--- config.mk ---
export PLATFORM = asap7
export DESIGN_NAME = free_list
export DESIGN_NICKNAME = d
export VERILOG_FILES = /design/src/rtl/free_list.sv
export SDC_FILE = /design/constraint.sdc
export NUM_CORES = 1
export LEC_CHECK = 0
export BUFFER_PORTS_ARGS = -buffer_cell BUFx4_ASAP7_75t_R
export CAP_MARGIN = 20
export CORE_MARGIN = 1
export CORE_UTILIZATION = 57
export CORNER = TC
export DETAILED_ROUTE_END_ITERATION = 7
export PLACE_DENSITY = 0.77
export SLEW_MARGIN = 20
export SYNTH_ARGS = -nofsm -noshare
export SYNTH_HDL_FRONTEND = slang
export SYNTH_SLANG_ARGS = --single-unit
--- constraint.sdc ---
# times in ps, capacitances in fF
create_clock -name clk -period 530 [get_ports clk]
set_input_delay 0 -clock clk [delete_from_list [all_inputs] [get_ports clk]]
set_output_delay 0 -clock clk [all_outputs]
set_load 1 [all_outputs]
--- src/rtl/free_list.sv ---
`default_nettype none
// ============================================================================
// Module   : free_list
// Purpose  : 2-wide physical-register free list with a retirement-committed
//            read pointer so a mispredict returns all in-flight tags at once.
// Revision : 1.0 - initial release
// ============================================================================
module free_list #(
   parameter int PREG_NUMBER     = 64,
   parameter int ARCH_REG_NUMBER = 32,
   parameter int FL_SIZE         = PREG_NUMBER - ARCH_REG_NUMBER
) (
   input  logic                                        clk,
   input  logic                                        reset,
   input  logic                                        dispatch_en_i,
   input  logic                                        dispatch_size_i,
   input  logic [1:0]                                  retire_en_i,
   input  logic [1:0][$clog2(PREG_NUMBER)-1:0]         T_old_i,
   input  logic                                        branch_mispredicted_i,
   output logic [1:0][$clog2(PREG_NUMBER)-1:0]         freeReg_o,
   output logic [1:0]                                  free_avail_o,
   output logic                                        alloc_ack_o
`ifdef DEBUG
   ,
   output logic [$clog2(FL_SIZE):0]                    spec_head_debug,
   output logic [$clog2(FL_SIZE):0]                    ret_head_debug,
   output logic [$clog2(FL_SIZE):0]                    tail_debug,
   output logic [FL_SIZE-1:0][$clog2(PREG_NUMBER)-1:0] entries_debug
`endif
);

   localparam int c_TAG_W = $clog2(PREG_NUMBER);
   localparam int c_IDX_W = $clog2(FL_SIZE);
   localparam int c_PTR_W = c_IDX_W + 1;
   localparam int c_SUM_W = c_IDX_W + 1;
   localparam int c_CNT_W = c_IDX_W + 1;

   logic [c_TAG_W-1:0] r_entries [FL_SIZE];
   logic [c_PTR_W-1:0] r_spec_head;
   logic [c_PTR_W-1:0] r_ret_head;
   logic [c_PTR_W-1:0] r_tail;

   logic [c_CNT_W-1:0] w_count;
   logic [1:0]         w_ret_n;
   logic [1:0]         w_disp_n;
   logic [c_PTR_W-1:0] w_ret_head_next;
   logic [c_PTR_W-1:0] w_tail_next;
   logic [c_PTR_W-1:0] w_spec_head_next;
   logic [c_PTR_W-1:0] w_wr_ptr [2];
   logic [c_IDX_W-1:0] w_head_p1_idx;

   // Pointer advance: index wraps modulo FL_SIZE, the top bit flips on wrap.
   function automatic logic [c_PTR_W-1:0] ptr_add(input logic [c_PTR_W-1:0] p,
                                                  input logic [1:0]         n);
      logic [c_SUM_W-1:0] sum;
      logic [c_PTR_W-1:0] res;
      sum = {1'b0, p[c_IDX_W-1:0]} + c_SUM_W'(n);
      if (sum >= c_SUM_W'(FL_SIZE))
         res = {~p[c_PTR_W-1], c_IDX_W'(sum - c_SUM_W'(FL_SIZE))};
      else
         res = {p[c_PTR_W-1], sum[c_IDX_W-1:0]};
      return res;
   endfunction

   function automatic logic [c_CNT_W-1:0] ptr_dist(input logic [c_PTR_W-1:0] hi,
                                                   input logic [c_PTR_W-1:0] lo);
      logic [c_CNT_W-1:0] d;
      d = c_CNT_W'(hi[c_IDX_W-1:0]) - c_CNT_W'(lo[c_IDX_W-1:0]);
      if (hi[c_PTR_W-1] != lo[c_PTR_W-1])
         d = d + c_CNT_W'(FL_SIZE);
      return d;
   endfunction

   always_comb begin
      w_count       = ptr_dist(r_tail, r_spec_head);
      w_ret_n       = {1'b0, retire_en_i[0]} + {1'b0, retire_en_i[1]};
      w_head_p1_idx = (r_spec_head[c_IDX_W-1:0] == c_IDX_W'(FL_SIZE - 1)) ?
                      '0 : r_spec_head[c_IDX_W-1:0] + c_IDX_W'(1);

      alloc_ack_o = 1'b0;
      w_disp_n    = 2'd0;
      if (dispatch_en_i && !branch_mispredicted_i) begin
         if (dispatch_size_i && (w_count >= c_CNT_W'(2))) begin
            alloc_ack_o = 1'b1;
            w_disp_n    = 2'd2;
         end else if (!dispatch_size_i && (w_count >= c_CNT_W'(1))) begin
            alloc_ack_o = 1'b1;
            w_disp_n    = 2'd1;
         end
      end

      w_wr_ptr[0]     = r_tail;
      w_wr_ptr[1]     = ptr_add(r_tail, 2'd1);
      w_tail_next     = ptr_add(r_tail, w_ret_n);
      w_ret_head_next = ptr_add(r_ret_head, w_ret_n);
      // A squash rewinds to the committed pointer including this cycle's retires.
      w_spec_head_next = branch_mispredicted_i ? w_ret_head_next
                                               : ptr_add(r_spec_head, w_disp_n);

      freeReg_o[0] = r_entries[r_spec_head[c_IDX_W-1:0]];
      freeReg_o[1] = r_entries[w_head_p1_idx];

      if (w_count >= c_CNT_W'(2))
         free_avail_o = 2'd2;
      else
         free_avail_o = w_count[1:0];
   end

   always_ff @(posedge clk) begin
      if (reset) begin
         for (int i = 0; i < FL_SIZE; i++)
            r_entries[i] <= c_TAG_W'(ARCH_REG_NUMBER + i);
         r_spec_head <= '0;
         r_ret_head  <= '0;
         r_tail      <= {1'b1, {c_IDX_W{1'b0}}};
      end else begin
         for (int k = 0; k < 2; k++) begin
            if (retire_en_i[k])
               r_entries[w_wr_ptr[k][c_IDX_W-1:0]] <= T_old_i[k];
         end
         r_spec_head <= w_spec_head_next;
         r_ret_head  <= w_ret_head_next;
         r_tail      <= w_tail_next;
      end
   end

`ifdef DEBUG
   always_comb begin
      spec_head_debug = r_spec_head;
      ret_head_debug  = r_ret_head;
      tail_debug      = r_tail;
      for (int i = 0; i < FL_SIZE; i++)
         entries_debug[i] = r_entries[i];
   end

   always_ff @(posedge clk) begin
      if (!reset) begin
         assert (retire_en_i != 2'b10)
            else $error("free_list: illegal retire pattern 10");
         assert (ptr_dist(w_tail_next, w_ret_head_next) <= c_CNT_W'(FL_SIZE))
            else $error("free_list: tail passed ret_head + FL_SIZE");
      end
   end
`endif

endmodule
`default_nettype wire

==> flow_metrics.tcl, run 1 <==
set metrics [dict create \
    htree_levels 1 \
    root_buffer "BUFx4" \
    crit_type "flop to output pin" \
    status "finished, violations left" \
    diodes 0 \
    worstSkewPairLatency_ps 101 \
    core_um2 351 \
    routed_wl_um 6200 \
    cts_tree "built" \
    routed_via_density 9.86 \
    grt_max_degree 200 \
    fin_skew_ps 6.86 \
    worstPathRequired_ps 530 \
    pin_count 34 \
    ys_seq_area_frac 0.302 \
    leakage_nw 212 \
    synthArstFlopShare 0 \
    start_kind "flop" \
    die_w_um 20.9 \
    drc 0 \
    dp_hpwl_um 3760 \
    fin_ws_ps -1.15 \
    wl_per_cell_um 3.37 \
    synthesis.nets 1686 \
    drive_above_1_share 0.403 \
    drt_iter0_drc 694 \
    period_share 1.00 \
    cp.arrival_ps 531 \
    synthCells 1663 \
    fin_nets 1710 \
    grt_overflow_total 0 \
    hold_violations 0 \
    maxCapViolCount 0 \
    clkTransAtPathRegs_ps 16 \
    place_ws_ps 30.8 \
    pwr_density_cell_nw_per_um2 6010 \
    antenna_left 0 \
    synth.cell_area_um2 203 \
    setup_violations 1 \
    setup_tns_ps -1.15 \
    fin_crit_ps 531 \
    start_util 0.578 \
    synth_warnings 1 \
    grt_pass1_vias 15200 \
    syn_to_final_growth_pct 6.75 \
    die_h_um 20.9 \
    port_buffers 33 \
    hold_class "input port to flop" \
    peakVddDrop_v 0.00172 \
    gp_congestion 0.629 \
    ys.flop_type "DFFHQNx1" \
    avgSynthCellArea_um2 0.122 \
    cts-buffers-inserted 27 \
    total_power_mw 1.30 \
    fmax_mhz 1880 \
    ys_ff_latch 210 \
    grt_pass1_wl_um 8730 \
    num_rows 69 \
    cp-end-kind "output pin" \
    synthDistinctLibCells 44 \
    violations "setup timing" \
    nFillCells 1770 \
    tightestPinTransition_ps 218 \
    slew_viol_final 0 \
    fin_util 0.617 \
    die_area_um2 436 \
    clock_sinks 210 \
    dr.pass1.iters 4 \
    slew_headroom 0.318 \
    grt_usage 0.161 \
    vias 18100 \
    crit_fanout 46 \
    cts_buffer_depth 3 \
]
-- report_power, final --
| part | leakage [nW] | internal [mW] | switching [mW] |
|---|---|---|---|
| clock network | 8.61 | 0.228 | 0.177 |
| registers | 45.6 | 0.489 | 0.00925 |
| logic | 158 | 0.191 | 0.207 |
| total | 212 | 0.908 | 0.394 |
-- registers in the layout, summed over array words and instances (netlist names) --
| signal | cells |
|---|---|
| r_entries | 192 |
| r_ret_head | 6 |
| r_spec_head | 6 |
| r_tail | 6 |
-- Yosys cell counts (all sizes together), types with 2 or more instances --
cell	count	area (µm²)
INV	214	9.43
DFFHQN	210	61.2
NAND2	186	16.3
OA211	155	18.1
BUF	148	11.5
OR3	145	12.7
AND3	116	10.2
OA222	102	17.8
AO222	72	12.6
AO21	60	5.35
AND2	54	4.72
OA21	42	4.29
NOR2	41	3.65
OR2	22	1.92
XNOR2	19	3.05
OR4	14	1.44
AO221	12	1.76
AO32	12	1.40
AND4	8	0.816
OAI21	5	0.583
AOI21	4	0.467
FA	4	0.816
XOR2	4	0.642
OA22	3	0.437
AO22	2	0.262
NAND3	2	0.321
OAI22	2	0.292
-- logic make-up (layout without fill, tap and decap cells) --
kind of cell | count (synthesis) | in the layout | synth area share
simple gates | 590 | 590 | 0.258
xor+xnor | 23 | 24 | 0.0182
flops | 210 | 210 | 0.302
compound gates | 474 | 474 | 0.315
buf+inv | 362 | 401 | 0.103
fa+ha+maj | 4 | 4 | 0.00402
-- metrics by stage --
step | instances | hold slack [ps] | cell area, µm²
3_5_place_dp | 1709 | 43.4 | 201
4_1_cts | 1826 | 2.06 | 213
3_3_place_gp | 1709 | 43.2 | 201
6_report | 1841 | 3.52 | 217
5_1_grt | 1841 | 1.20 | 217
2_1_floorplan | 1663 | 15.6 | 203
-- path summary, 6_finish.rpt --
kind	cells after the start	slack, ps	start	endpoint
max	9	-1	r_spec_head[0]	freeReg_o[6]
min	6	4	T_old_i[8]	r_entries[31][2]
max reg2reg	17	12	r_spec_head[0]	r_spec_head[5]
min reg2reg	1	61	r_entries[0][5]	r_entries[0][5]
-- cell usage in the layout, fill, tap and decap left out, types with 54 or more instances in the layout --
cell type / instances
AND3x1: 115
AO222x2: 72
AND2x2: 54
DFFHQNx1: 208
OA222x2: 102
OA211x2: 155
BUFx2: 78
INVx1: 208
OR3x1: 142
NAND2x1: 185
-- per-layer routing --
metal,part of all wire,routed length [µm],track usage
M3,0.47,2940,0.324
M6,0.0013,8,0
M2,0.29,1810,0.371
M4,0.19,1200,0.0512
M5,0.039,243,0.0378
M7,0,0,0
-- worst max-delay path: stages, from the launching register on --
cell      delay [ps]
DFFHQNx3          81
BUFx24            37
BUFx24            52
OR3x2             45
OR2x2             29
XNOR2x2           39
INVx2             18
AO21x1            25
OA33x2            41
BUFx4             30
-- timing repair --
item,4_1_cts,5_1_grt
setup endpoints to repair,5,13
hold buffers,68,0
pin swaps,1,4
setup buffers,4,8
gates resized for setup,2,8
gates cloned,0,5
endpoints found under the hold margin,202,0
-- layout make-up --
type,instances,area (µm²),share of cell area
Multi-Input combinational cell,1092,121,0.559
Sequential cell,210,61.3,0.283
Timing Repair Buffer,142,14.2,0.0657
Inverter,214,9.46,0.0437
Clock buffer,45,6.58,0.0303
Tap cell,138,4.02,0.0186
(Power assumes the default switching activity.)
==> inputs of run 2 (changes only) <==
Settings changed: ABC_AREA set to 1.
==> flow_metrics.tcl, run 2 <==
set metrics [dict create \
    die_area_um2 441 \
    grt_usage 0.167 \
    hold_start "dispatch_size_i" \
    tightestPinTransition_ps 244 \
    busiest_layer "M2" \
    crit_type "flop to output pin" \
    crit_fanout 33 \
    holdPathStages 6 \
    cts_buffer_depth 3 \
    dp.cells 1748 \
    avgSynthCellArea_um2 0.123 \
    setup_tns_ps 0 \
    synth_area_leaders "DFFHQNx1 30%, AO22x1 8.2%, OA21x2 6.5%" \
    worstSkewPairLatency_ps 106 \
    final_cell_mix "232 x INVx1, 210 x DFFHQNx1, 143 x NOR2x1" \
    clkTransAtPathRegs_ps 17 \
    fin_ws_ps 12.9 \
    grt_max_degree 45 \
    hold_class "input port to flop" \
    hold_violations 1 \
    synthesis.nets 1696 \
    nFillCells 1792 \
    ys.flop_type "DFFHQNx1" \
    largest_reg_flops 192 \
    wl_per_cell_um 3.33 \
    synth-xor-area-share 0.0125 \
    vias 17300 \
    cp.arrival_ps 517 \
    grt_overflow_total 0 \
    leakage_nw 203 \
    cts_tree "built" \
    grt_use_m4 0.0566 \
    m2_usage 0.380 \
    grt_pass1_wl_um 8860 \
    rr_worst_depth 14 \
    start_util 0.574 \
    synth_warnings 1 \
    rsz0062_at_grt "false" \
    status "finished, violations left" \
    place_ws_ps 73.8 \
    syn_to_final_growth_pct 6.48 \
    port_buffers 33 \
    ys_seq_area_frac 0.298 \
    cp-end-kind "output pin" \
    layout_commonest_cell "INVx1" \
    gp_congestion 0.685 \
    r2r-end "r_spec_head[5]" \
    synth-compound-area-share 0.407 \
    fin_crit_ps 517 \
    dp_hpwl_um 4090 \
    violations "hold timing" \
    setup_violations 0 \
    ff2ff_setup_slack_ps 53 \
    fin_util 0.611 \
    dr.pass1.iters 4 \
    peakVddDrop_v 0.00179 \
    synth_comb_area_leader "compound AO/OA/AOI/OAI gates" \
    fmax_mhz 1930 \
    synthAdderAreaFrac 0.00397 \
    worstPathRequired_ps 530 \
    grt_pass1_vias 14600 \
    period_share 0.976 \
    fin_skew_ps 8.37 \
    synth.most_common_cell "INVx1" \
    die_w_um 21.0 \
    pwr_density_cell_nw_per_um2 5550 \
    fin_nets 1745 \
    diodes 0 \
    cts-buffers-inserted 27 \
    htree_levels 1 \
    maxCapViolCount 0 \
    root_buffer "BUFx4" \
    drt_iter0_drc 494 \
    slew_headroom 0.237 \
    slew_viol_final 0 \
    synthCells 1673 \
    pin_count 34 \
    synth_area_leader_cell "DFFHQNx1" \
    synth.cell_area_um2 206 \
    holdWs_ps -0.279 \
    synthArstFlopShare 0 \
    antenna_left 0 \
    total_power_mw 1.22 \
    start_kind "flop" \
    synthDistinctLibCells 40 \
    grt_util_m3 0.329 \
    routed_via_density 9.20 \
    drive_above_1_share 0.261 \
    core_um2 358 \
    routed_wl_um 6250 \
    hold_end "r_spec_head[1]" \
    ys_top_cells_by_count "235 x INVx1, 210 x DFFHQNx1, 141 x NOR2x1" \
    num_rows 70 \
    synthSimpleGateAreaFrac 0.179 \
    final_cells 1878 \
    ys_ff_latch 210 \
    die_h_um 21.0 \
    max_flop_register "r_entries" \
    worstReg2RegStart "r_tail[0]" \
    clock_sinks 210 \
    synth_top_area_frac 0.298 \
    drc 0 \
]
-- run 2: cell types whose count changed in the layout (fill, tap and decap cells not counted), sizes merged, moves of 55 or more --
cell	change
OA211	-153
AO22	+126
NOR2	+121
NAND2	-118
OR3	-109
OA222	-102
OAI21	+93
OA21	+88
AOI22	+75
AO222	-72
AND3	-57
AOI21	+55
-- run 2: timing repair --
item                       4_1_cts  5_1_grt
pin swaps                        1        3
gates cloned                     1        2
setup endpoints to repair        5        9
hold endpoints to repair       121        7
setup buffers                    0        1
hold buffers                    74        3
gates resized for setup          0        6
-- run 2: kinds of logic (layout without fill, tap and decap cells) --
kind of cell    Yosys count  after routing
compound gates          683            683
simple gates            391            394
fa+ha+maj                 4              4
buf+inv                 369            431
xor+xnor                 16             16
flops                   210            210
-- run 2: worst max-delay path, stage by stage (launching register included) --
cell and delay [ps]:
DFFHQNx1 62, BUFx3 46, NOR2x2 45, BUFx3 55
INVx2 38, OAI22x1 21, OA21x2 29, OR3x1 38
NOR2x1 18, NOR2x1 16, BUFx4 28
-- run 2: worst max path at each step --
stage                        start             end  slack, ps
floorplan           r_spec_head[0]  r_spec_head[5]         97
finish              r_spec_head[1]    freeReg_o[0]         13
global route        r_spec_head[1]    freeReg_o[6]          7
CTS                 r_spec_head[1]    freeReg_o[8]        0.8
global placement         r_tail[0]  r_spec_head[5]         82
detailed placement       r_tail[0]  r_spec_head[5]         74
-- run 2: per-stage QoR --
stage	hold slack (ps)	cell area (µm²)
6_report	-0.279	219
5_1_grt	0.555	219
4_1_cts	0.181	218
3_5_place_dp	31.8	206
3_3_place_gp	31.1	206
2_1_floorplan	9.33	206
-- run 2: cell type report --
cell class	instances	area, µm²	share of cell area
multi-input cells	1097	124	0.567
flip-flops and latches	210	61.2	0.280
repair buffers	138	11.9	0.0543
inverters	248	11.4	0.0521
clock buffers	43	6.11	0.0279
well taps	140	4.08	0.0186
clock inverters	2	0.175	0.000799
-- run 2: report_power, final --
part	switching [mW]	leakage, nW	internal (mW)
registers	0.0111	45.5	0.488
logic	0.196	149	0.129
clock network	0.179	8.13	0.212
-- run 2: routing by layer --
layer,routed length [µm],up-vias,part of all wire
M7,0,-,0
M6,4,0,0.00064
M5,279,10,0.045
M4,1110,239,0.18
M3,2930,1870,0.47
M2,1930,9136,0.31
M1,-,6017,-
==> inputs of run 3 (changes only) <==
Settings changed: MAX_ROUTING_LAYER set to M5.
==> flow_metrics.tcl, run 3 (synthesis results as in run 2) <==
set metrics [dict create \
    vias 17600 \
    peakVddDrop_v 0.00190 \
    wl_per_cell_um 3.35 \
    hold_class "input port to flop" \
    port_buffers 33 \
    cp_slowest_cell "DFFHQNx1" \
    slowest_delay_ps 61 \
    grt_overflow_total 0 \
    fin_nets 1745 \
    die_w_um 21.0 \
    setup_tns_ps 0 \
    place_ws_ps 71.6 \
    routed_wl_um 6290 \
    routed_via_density 9.35 \
    max_flop_register "r_entries" \
    slew_headroom 0.228 \
    fmax_mhz 1930 \
    period_share 0.978 \
    m2_usage 0.396 \
    fin_skew_ps 8.03 \
    total_power_mw 1.22 \
    layout_commonest_cell "INVx1" \
    worstPathRequired_ps 530 \
    start_util 0.574 \
    grt_pass1_wl_um 8960 \
    crit_chain "BUFx3, NOR2x2, BUFx3, INVx2, OAI22x1, OA21x2, OR3x1, NOR2x1, NOR2x1, BUFx4" \
    cp.arrival_ps 518 \
    cts_tree "built" \
    root_buffer "BUFx4" \
    crit_fanout 33 \
    syn_to_final_growth_pct 6.57 \
    grt_max_degree 45 \
    largest_reg_flops 192 \
    dr.pass1.iters 4 \
    fin_ws_ps 11.8 \
    core_um2 358 \
    drt_iter0_drc 499 \
    die_area_um2 441 \
    drive_above_1_share 0.262 \
    rsz0062_at_grt "false" \
    maxCapViolCount 0 \
    grt_use_m4 0.0432 \
    setup_violations 0 \
    tightestPinTransition_ps 247 \
    die_h_um 21.0 \
    leakage_nw 203 \
    status "finished clean" \
    cp-end-kind "output pin" \
    pwr_density_cell_nw_per_um2 5590 \
    clkTransAtPathRegs_ps 15 \
    pin_count 34 \
    crit_type "flop to output pin" \
    clock_sinks 210 \
    grt_util_m3 0.346 \
    worstReg2RegStart "r_tail[0]" \
    gp_congestion 0.766 \
    final_cell_mix "232 x INVx1, 210 x DFFHQNx1, 142 x NOR2x1" \
    drc 0 \
    grt_pass1_vias 14500 \
    num_rows 70 \
    grt_usage 0.219 \
    cts-buffers-inserted 27 \
    busiest_layer "M2" \
    hold_violations 0 \
    dp_hpwl_um 4080 \
    start_kind "flop" \
    fin_crit_ps 518 \
    diodes 0 \
    crit_path_start "r_spec_head[1]" \
    worstSkewPairLatency_ps 104 \
    hold_start "retire_en_i[1]" \
    cts_buffer_depth 3 \
    holdWs_ps 3.36 \
    nFillCells 1851 \
    htree_levels 1 \
    antenna_left 0 \
    slew_viol_final 0 \
]
-- run 3: changes by cell type in the layout (fill, tap and decap cells not counted), sizes merged --
cell,previous run,this run
BUF,181,184
INV,250,248
-- run 3: path summary, 6_finish.rpt --
kind / cells past startpoint / slack, ps / endpoint
worst max-delay path: 10 / 12 / freeReg_o[0]
worst max register to register: 14 / 54 / r_spec_head[5]
worst min-delay path: 6 / 3 / r_tail[1]
worst min register to register: 1 / 52 / r_entries[13][4]
-- run 3: area by class of cell --
type | count | area, µm² | share of cell area
inverter | 248 | 11.4 | 0.0521
timing repair buffer | 138 | 11.9 | 0.0541
multi-input combinational | 1097 | 124 | 0.566
clock buffer | 46 | 6.46 | 0.0295
sequential | 210 | 61.2 | 0.279
tap | 140 | 4.08 | 0.0186
-- run 3: metal layers --
| layer | routed length, µm | vias to the layer above |
|---|---|---|
| M7 | 0 | - |
| M3 | 3030 | 1981 |
| M4 | 1070 | 201 |
| M6 | 0 | 0 |
| M2 | 2010 | 9373 |
| M1 | - | 6017 |
| M5 | 177 | 0 |
-- run 3: what timing repair did --
action                     4_1_cts  5_1_grt
cloned                           2        1
hold buffers                    73        3
gates resized for setup          0        7
pin swaps                        1        2
hold endpoints to repair       123        9
setup endpoints to repair        6        9
setup buffers                    0        2
-- run 3: metrics by stage --
stage | util | instances | instance area, µm²
after floorplan | - | 1673 | 206
after global placement | 0.575 | 1748 | 206
after detailed placement | 0.575 | 1748 | 206
after CTS | 0.608 | 1869 | 218
after global routing | 0.612 | 1879 | 219
final | 0.612 | 1879 | 219
-- run 3: power by group --
part | internal, mW | switching (mW)
clock | 0.220 | 0.179
sequential | 0.489 | 0.0112
combinational | 0.129 | 0.196
total | 0.838 | 0.386
-- run 3: worst max-delay path, delay by kind of cell, from the launching register on --
family | cells | cell delay [ps]
AOI/OAI and AO/OA | 2 | 50
buffers and inverters | 4 | 168
DFF | 1 | 61
and+or+nand+nor | 4 | 119
